`src/rtl/serial_byte_reader_if.sv`:
```
// Bus between a serial line front end and the parallel word consumer.
// master drives start and the raw serial lines; slave returns the captured word.
`timescale 1ns/1ps
interface serial_byte_reader_if #(
    parameter int BUF_SIZE = 8
);
    logic                start;
    logic                sig;
    logic                data_in;
    logic                edge_sig;
    logic [BUF_SIZE-1:0] data_out;
    logic                done_sig;

    modport master (
        output start, sig, data_in,
        input  edge_sig, data_out, done_sig
    );

    modport slave (
        input  start, sig, data_in,
        output edge_sig, data_out, done_sig
    );
endinterface

```
`src/rtl/serial_byte_reader.sv`:
```
// Captures an MSB-first serial word on a synchronised serial clock edge
// and presents the last completed word in parallel.
`timescale 1ns/1ps
module serial_byte_reader #(
    parameter int BUF_SIZE  = 8,
    parameter bit FALL_EDGE = 1'b0
) (
    input logic                  sys_clk,
    input logic                  rst,
    serial_byte_reader_if.slave  bus
);
    localparam int CW = $clog2(BUF_SIZE) + 1;

    typedef enum logic {
        IDLE,
        READ
    } state_t;

    state_t              state_q;
    logic                sig_s1_q;
    logic                sig_s2_q;
    logic                sig_prev_q;
    logic                din_s1_q;
    logic                din_s2_q;
    logic                edge_q;
    logic                edge_d;
    logic                done_q;
    logic [BUF_SIZE-1:0] shift_q;
    logic [BUF_SIZE-1:0] shift_d;
    logic [BUF_SIZE-1:0] data_q;
    logic [CW-1:0]       cnt_q;

    // Data uses the same two-flop depth as the clock so bits stay aligned.
    always_ff @(posedge sys_clk or posedge rst) begin
        if (rst) begin
            sig_s1_q   <= 1'b0;
            sig_s2_q   <= 1'b0;
            sig_prev_q <= 1'b0;
            din_s1_q   <= 1'b0;
            din_s2_q   <= 1'b0;
            edge_q     <= 1'b0;
        end else begin
            sig_s1_q   <= bus.sig;
            sig_s2_q   <= sig_s1_q;
            sig_prev_q <= sig_s2_q;
            din_s1_q   <= bus.data_in;
            din_s2_q   <= din_s1_q;
            edge_q     <= edge_d;
        end
    end

    assign edge_d = FALL_EDGE ? (sig_prev_q & ~sig_s2_q)
                              : (~sig_prev_q & sig_s2_q);

    assign shift_d = {shift_q[BUF_SIZE-2:0], din_s2_q};

    always_ff @(posedge sys_clk or posedge rst) begin
        if (rst) begin
            state_q <= IDLE;
            shift_q <= '0;
            cnt_q   <= '0;
            data_q  <= '0;
            done_q  <= 1'b1;
        end else begin
            unique case (state_q)
                IDLE: begin
                    if (bus.start) begin
                        shift_q <= '0;
                        cnt_q   <= '0;
                        done_q  <= 1'b0;
                        state_q <= READ;
                    end
                end
                READ: begin
                    if (edge_q) begin
                        shift_q <= shift_d;
                        cnt_q   <= cnt_q + 1'b1;
                        if (cnt_q == CW'(BUF_SIZE - 1)) begin
                            data_q  <= shift_d;
                            done_q  <= 1'b1;
                            state_q <= IDLE;
                        end
                    end
                end
                default: state_q <= IDLE;
            endcase
        end
    end

    assign bus.edge_sig = edge_q;
    assign bus.data_out = data_q;
    assign bus.done_sig = done_q;
endmodule

```
`src/flat_wrapper.sv`:
```
// flat-port wrapper written by rule: the top's interface ports become plain ports
module serial_byte_reader_flat 
#(
    parameter int BUF_SIZE  = 8,
    parameter bit FALL_EDGE = 1'b0
)
  (sys_clk, rst, bus_start, bus_sig, bus_data_in, bus_edge_sig, bus_data_out, bus_done_sig);
  serial_byte_reader_if #(.BUF_SIZE(BUF_SIZE)) bus_i ();
  input logic sys_clk;
  input logic rst;
  input wire logic [$bits(bus_i.start)-1:0] bus_start;
  input wire logic [$bits(bus_i.sig)-1:0] bus_sig;
  input wire logic [$bits(bus_i.data_in)-1:0] bus_data_in;
  output wire logic [$bits(bus_i.edge_sig)-1:0] bus_edge_sig;
  output wire logic [$bits(bus_i.data_out)-1:0] bus_data_out;
  output wire logic [$bits(bus_i.done_sig)-1:0] bus_done_sig;
  assign bus_i.start = bus_start;
  assign bus_i.sig = bus_sig;
  assign bus_i.data_in = bus_data_in;
  assign bus_edge_sig = bus_i.edge_sig;
  assign bus_data_out = bus_i.data_out;
  assign bus_done_sig = bus_i.done_sig;
  serial_byte_reader #(.BUF_SIZE(BUF_SIZE), .FALL_EDGE(FALL_EDGE)) u_core (.sys_clk(sys_clk), .rst(rst), .bus(bus_i));
endmodule
```
`config.mk`:
```
export PLATFORM = asap7
export DESIGN_NAME = serial_byte_reader_flat
export DESIGN_NICKNAME = d
export VERILOG_FILES = /design/src/rtl/serial_byte_reader_if.sv /design/src/rtl/serial_byte_reader.sv /design/src/flat_wrapper.sv
export SDC_FILE = /design/constraint.sdc
export NUM_CORES = 1
export LEC_CHECK = 0
export ABC_CLOCK_PERIOD_IN_PS = 270
export BUFFER_PORTS_ARGS = -buffer_cell BUFx4_ASAP7_75t_R
export CORE_ASPECT_RATIO = 0.5
export CORE_MARGIN = 1.5
export CORE_UTILIZATION = 45
export CORNER = TC
export DETAILED_ROUTE_END_ITERATION = 16
export PLACE_DENSITY = 0.66
export REMOVE_ABC_BUFFERS = 1
export SYNTH_ARGS = -nofsm -noshare
export SYNTH_HDL_FRONTEND = slang
export SYNTH_SLANG_ARGS = --single-unit
```
`constraint.sdc`:
```
# times in ps, capacitances in fF
create_clock -name sys_clk -period 270 [get_ports sys_clk]
set_input_delay 81 -clock sys_clk [delete_from_list [all_inputs] [get_ports sys_clk]]
set_output_delay 81 -clock sys_clk [all_outputs]
set_load 2 [all_outputs]
```
---- Word-level counts from Yosys, hierarchy flattened ----
Cells that the tools add are included.
cells by class
  div/mod/pow operators ................... 0
  mux-type cells .......................... 14
  reductions and logical operators ........ 3
  add/sub/neg operators ................... 1
  eq/ne operators ......................... 4
  shift-type cells ........................ 0
  bitwise logic cells ..................... 3
  magnitude comparators ................... 0
  $mul .................................... 0
operators with widths
  operator             number
  $mux 7               2
  $pmux 7 s2           1
  $mux 4               2
  $pmux 4 s2           1
  $mux 1               6
  $ne 2x2->1 const B   3
  $reduce_and 3->1     2
  $add 4x1->4 const B  1
  $eq 4x3->1 const B   1
  $pmux 1 s2           2
  $not 1->1            2
  $reduce_and 2->1     1
  $and 1x1->1          1
word-level totals
  bits in read-only memories .............. 0
  bits in latches ......................... 0
  output and inout bits ................... 10
  register bits ........................... 27
  RAM bits ................................ 0
  memories kept ........................... 0
  input port bits ......................... 5

---- Depth between registers and ports, before layout ----
Gate-level depths: netlist of the first run.
  depth in word-level cells ............... 4
  gate-level depth with buffers ........... 5
  gate-level depth less buffers ........... 3

---- Worst setup path after synthesis of the first run ----
Ideal clock, no wire load.
  kind .................................... reg2reg
  from .................................... register u_core.state_q
  to ...................................... register u_core.cnt_q[3]
  path slack .............................. 48.0 ps
  arrival time ............................ 203.2 ps
  library setup time ...................... 18.8 ps
  period minus slack after synthesis ...... 222.0 ps
  path buffers ............................ 2
  stages on the path, launching flop included .. 6
  cell sequence ........................... DFFASRHQNx1 -> OR5x1 -> BUFx6f -> NOR2x2 -> BUFx12f -> AO21x2
on the way
  longest elaborated chain between the ends .. 3
  elaborated cells on any way between the ends .. 5
  those cells by class .................... eq/ne (2); mux (1); bitwise (1); reduce/logical (1)
ends and longest elaborated chain
  element                            line                      source
  from (decl)                        serial_byte_reader.sv:19  state_t state_q;
  from (signal assigned)             serial_byte_reader.sv:59  state_q <= IDLE;
  from (signal assigned)             serial_byte_reader.sv:71  state_q <= READ;
  from (signal assigned)             serial_byte_reader.sv:81  state_q <= IDLE;
  $not 1->1                          serial_byte_reader.sv:65  unique case (state_q)
  $ne 2x2->1 (no source line)        -
  $reduce_and 2->1 (no source line)  -
  to (signal assigned)               serial_byte_reader.sv:77  cnt_q <= cnt_q + 1'b1;
  to (decl)                          serial_byte_reader.sv:31  logic [CW-1:0] cnt_q;
Parallel ways exist; a longest one is shown, timed or not.
A chain may end at the register's enable or synchronous reset.

---- Worst setup path after layout of the first run ----
  from .................................... register u_core.edge_q (netlist: u_core.bus.edge_sig)
  to ...................................... output port bus_edge_sig
RTL lines
  element                 line                      source
  from (decl)             serial_byte_reader.sv:25  logic edge_q;
  from (signal assigned)  serial_byte_reader.sv:48  edge_q <= edge_d;
  to (decl)               flat_wrapper.sv:14        output wire logic [$bits(bus_i.edge_sig)-1:0] bus_edge_sig;
No word-level cell between the ends.

==> results.ini, run 1 <==
[yosys]
syn_avg_cell_area_sq_um=0.1762
synthTopCellsByArea=DFFASRHQNx1 (62%), AOI21x1 (7.1%), OAI22x1 (6.2%), INVx1 (5.3%), OA21x2 (5.0%)
ys_warn_count=1
ys_types=23
synth_top_area_share_pct=62.46
synth_commonest_cells=DFFASRHQNx1 (27), INVx1 (20), AOI21x1 (10)
yosysMostFrequentCell=DFFASRHQNx1
dominantRegCellSynth=DFFASRHQNx1
yosysTopAreaCell=DFFASRHQNx1
synth_comb_area_leader=compound AO/OA/AOI/OAI gates
ys_seq_area_share_pct=62.46
synthArstFlopShare_pct=100.0
synth_compound_area_share_pct=22.06
synthXorXnorAreaFrac_pct=0
syn_area_sq_um=16.39
synth_cells=93
synth-simple-area-share_pct=6.495
synthAdderAreaFrac_pct=0
ys_seq_elements=27

[die]
die_x_um=11.53
die_area_sq_um=83.82
ioPinCount=15
core-area_sq_um=34.34
start_util_pct=47.73
die_y_um=7.267
rows=15

[hold_path]
holdPathEnd=u_core.sig_s1_q$_DFF_PP0_
min_path_cells=1
hp-start=bus_sig
hold_path.class=in2reg

[timing]
skew_ps=5.299
period_share_pct=92.26
relSlewSlack_pct=74.54
hold_viol=0
rsz0062_at_grt=false
fin_ws_ps=20.90
period_needed_ps=249.1
fmax_mhz=4014
drv_slew=0
setup_viol=0
worst_pin_slew_ps=81.49
setup_tns_ps=0

[route]
drcViolationCount=0
postRouteAntennaNets=0
drtPass1Iterations=2
routedWlPerCell_um=1.411
viasPerCell=5.637
num_vias=947
drt_first_iter_violations=22
drt_wl_total_um=237

[clocking]
cts_tree=built
cts_setup_buffers=0
hold_buffers=0
cts.sinks=27
cts.htree.levels=1
postCtsResizedCells=0
clock_latency_ps=51
cts_buffers=3
cts.path.max_buffers=2
cts_root_buf=BUFx2
path_clk_slew_ps=44

[layout]
nFillCells=190
final_area_sq_um=20.11
syn_to_final_growth_pct=22.69
antenna_cells=0
fin_nets=144
final_core_util_pct=58.56
drive_gt1_share_pct=27.54

[pwr]
peakVddDrop_mv=3.972
p_per_area_nw_per_um2=20060
p_leak_nw=11.83

[global_route]
grt_usage_pct=3.707
grt_max_degree=23
grt_overflow_total=0
grt_pass1_wl_um=393
grt_pass1_vias=843

[setup_path]
reg2regPathDepth=4
endpoint_kind=primary output
critPathMaxFanout=4
crit_required_ps=189
worstPathArrival_ps=168
timing.rr.start=u_core.bus.edge_sig$_DFF_PP0_
r2r_setup_slack_ps=29
cp-start-kind=flop
timing.rr.end=u_core.bus.data_out[6]$_DFFE_PP0P_
worst-setup-path-type=reg2out

[placement]
portBuffers=14
gp_congestion=0.5028
place_hpwl_um=186.3
placed_area_sq_um=19.68
pre_cts_ws_ps=37.91

[run_status]
status=completed

[run]
maxCapViolCount=0

state kept, by name, summed over array words and instances (netlist names):
| register | cells |
|---|---|
| u_core.sig_prev_q | 1 |
| u_core.sig_s2_q | 1 |
| u_core.cnt_q | 4 |
| u_core.din_s1_q | 1 |
| u_core.bus.data_out | 8 |
| u_core.din_s2_q | 1 |
| u_core.shift_q | 7 |
| u_core.state_q | 1 |
| u_core.sig_s1_q | 1 |
| u_core.bus.edge_sig | 1 |
| u_core.bus.done_sig | 1 |
per-layer routing:
layer / GRT usage, % / wire (um) / part of all wire (%)
M7: 0 / 0 / 0
M6: 0 / 0 / 0
M5: 0.5789 / 4 / 1.7
M4: 2.257 / 18 / 7.6
M3: 7.266 / 111 / 47
M2: 7.966 / 103 / 43
where the power goes:
part	total [mW]	switching, mW	internal, mW
clock	0.0614	0.0343	0.0271
sequential	0.192	0.0322	0.160
combinational	0.150	0.0681	0.0814
total	0.403	0.135	0.269
critical path, stage by stage (launching register included):
cell	delay [ps]
DFFASRHQNx1	76
INVx1	14
BUFx4	26
cell usage in the layout, fill, tap and decap left out, types with 2 or more instances in the layout:
cell and instances:
TIEHIx1 27, AND2x2 2, AOI21x1 10, BUFx2 3, BUFx4 14, BUFx3 4, INVx1 20, AO21x1 3
OA21x2 8, OAI22x1 7, DFFASRHQNx1 27
logic make-up (layout without fill, tap and decap cells):
group,Yosys count,count (layout)
compound gates,31,31
flops,27,27
buf+inv,24,43
simple gates,10,10
other cells,1,27
worst max-delay path by stage:
stage                     slack (ps)                     startpoint                                  to  cells after the start
after floorplan                   30       u_core.state_q$_DFF_PP0_         u_core.cnt_q[3]$_DFFE_PP0P_                      3
after CTS                         21  u_core.bus.edge_sig$_DFF_PP0_                        bus_edge_sig                      2
after detailed placement          38  u_core.bus.edge_sig$_DFF_PP0_  u_core.bus.data_out[0]$_DFFE_PP0P_                      4
after global placement            43  u_core.bus.edge_sig$_DFF_PP0_  u_core.bus.data_out[7]$_DFFE_PP0P_                      4
after global routing              15  u_core.bus.edge_sig$_DFF_PP0_                        bus_edge_sig                      2
final                             21  u_core.bus.edge_sig$_DFF_PP0_                        bus_edge_sig                      2
cell type report:
type	instances	area [sq um]	area share, %
Timing Repair Buffer	18	1.779	8.847
Inverter	21	0.9331	4.641
Tap cell	30	0.8748	4.351
Clock buffer	4	0.4228	2.103
Multi-Input combinational cell	41	4.680	23.28
Tie cell	27	1.181	5.874
Sequential cell	27	10.24	50.91
through the flow:
step                std cells  power (mW)  hold WS (ps)
floorplan                 116      0.2954         46.63
global placement          164      0.3473         46.66
detailed placement        164      0.3482         47.29
CTS                       168      0.4067         29.21
global route              168      0.4174         27.34
finish                    168      0.4033         29.77
No activity file was read; power rests on OpenSTA's default activity.
==> run 2: changes to the inputs <==
Settings changed: ABC_CLOCK_PERIOD_IN_PS 270 to 285.
Clock period 270 ps to 285 ps, I/O delays scaled along.
==> run 2 against run 1 <==
Clock power is 4.9% lower. Largest cell class unchanged. Utilization is 0.17 points higher. Wire length is 7.6% higher. Worst setup slack better by 8.2 ps. Non-clock buffer count stayed put. Clock skew is 0.54 ps higher. Largest power group unchanged. Global-route usage is 0.39 points higher. Final cell count stayed put. Critical path depth stayed put. Critical path type unchanged. Worst hold slack better by 4.4 ps. Register-to-register slack better by 17 ps. Via count is 1.6% higher.
==> results.ini, run 2 (synthesis results as in run 1) <==
[layout]
fin_nets=144
regArea_sq_um=10.24
largest_register_ffs=8
nFillCells=192
antenna_cells=0
final_area_sq_um=20.16
multi_input_area_sq_um=4.680
drive_gt1_share_pct=27.54
layout_common_cells=DFFASRHQNx1 (27), TIEHIx1 (27), INVx1 (20)
syn_to_final_growth_pct=23.04
final_core_util_pct=58.73

[global_route]
grt_usage_pct=4.102
grt_pass1_vias=900
grt_max_degree=16
grt_pass1_wl_um=433
grt_overflow_total=0

[run]
maxCapViolCount=0

[timing]
rsz0062_at_grt=false
period_share_pct=89.78
drv_slew=0
relSlewSlack_pct=61.26
skew_ps=5.834
hold_viol=0
setup_viol=0
setup_tns_ps=0
fmax_mhz=3908
worst_pin_slew_ps=124.0
period_needed_ps=255.9

[route]
drt_wl_total_um=255
num_vias=962
drt_first_iter_violations=16
wl_m3_um=115
drtPass1Iterations=2
wl_m2_um=109
drcViolationCount=0
postRouteAntennaNets=0
routedWlPerCell_um=1.518
routed-wl-m4_um=22
viasPerCell=5.726

[die]
start_util_pct=47.73
die_x_um=11.53
core-area_sq_um=34.34
die_area_sq_um=83.82
ioPinCount=15
die_y_um=7.267
rows=15

[clocking]
postCtsResizedCells=0
cts.htree.levels=1
cts.sinks=27
cts_setup_buffers=0
cts.path.max_buffers=2
path_clk_slew_ps=43
clock_latency_ps=51
cts_buffers=3
cts_root_buf=BUFx2
cts_tree=built
hold_buffers=0

[setup_path]
endpoint_kind=primary output
max_stage_delay_ps=76
crit_required_ps=200
path_cells=INVx1, BUFx4
critPathMaxFanout=4
timing.rr.start=u_core.bus.edge_sig$_DFF_PP0_
crit_slowest_cell=DFFASRHQNx1
worst-setup-path-type=reg2out
startpoint=u_core.bus.edge_sig$_DFF_PP0_
cp-start-kind=flop
worstPathArrival_ps=170

[pwr]
p_per_area_nw_per_um2=19020
p_leak_nw=11.94
peakVddDrop_mv=3.735

[placement]
portBuffers=14
gp_congestion=0.4924
place_hpwl_um=192.2
placed_area_sq_um=19.74

[run_status]
status=completed

[hold_path]
hp-start=bus_sig
hold_path.class=in2reg

[run 2: cell types whose count changed in the layout (fill, tap and decap cells not counted)]
cell    before  now
BUFx3        4    3
BUFx6f       0    1
[run 2: layer usage]
metal	vias up	part of all wire [%]	track usage, %
M1	362	-	-
M2	563	43	9.122
M3	30	45	7.695
M4	7	8.6	2.210
M5	0	2.4	1.053
M6	0	0	0
M7	-	0	0
[run 2: area by class of cell]
| type | instances | share of cell area, % |
|---|---|---|
| Sequential cell | 27 | 50.76 |
| Multi-Input combinational cell | 41 | 23.21 |
| Timing Repair Buffer | 18 | 9.111 |
| Tie cell | 27 | 5.857 |
| Inverter | 21 | 4.628 |
| Tap cell | 30 | 4.338 |
| Clock buffer | 4 | 2.097 |
[run 2: critical path: cells and delay by family, from the launching register on]
family,cells,cell delay [ps]
flip-flops,1,76
buffers and inverters,2,43
[run 2: through the flow]
stage | total power [mW] | worst slack (ps) | instances | hold WS (ps)
after floorplan | 0.2799 | 45.27 | 116 | 46.63
after global placement | 0.3294 | 56.61 | 164 | 46.71
after detailed placement | 0.3306 | 53.55 | 164 | 47.26
after CTS | 0.3866 | 28.10 | 168 | 33.66
after global routing | 0.3982 | 20.61 | 168 | 31.13
final | 0.3835 | 29.13 | 168 | 34.16
[run 2: power breakdown]
group / internal (mW) / switching, mW / total [mW] / leakage, nW
registers: 0.152 / 0.0309 / 0.183 / 4.61
clock network: 0.0256 / 0.0327 / 0.0584 / 0.512
logic: 0.0774 / 0.0651 / 0.143 / 6.82
[run 2: final timing paths]
| kind | endpoint | slack [ps] | depth (start not counted) |
|---|---|---|---|
| max in group asynchronous | u_core.shift_q[1]$_DFFE_PP0P_ | 147 | 3 |
| hold reg to reg | u_core.din_s2_q$_DFF_PP0_ | 44 | 1 |
| setup / recovery | bus_edge_sig | 29 | 2 |
| setup reg to reg | u_core.bus.data_out[6]$_DFFE_PP0P_ | 45 | 4 |
| min in group asynchronous | u_core.state_q$_DFF_PP0_ | 62 | 2 |
| hold / removal | u_core.sig_s1_q$_DFF_PP0_ | 34 | 1 |
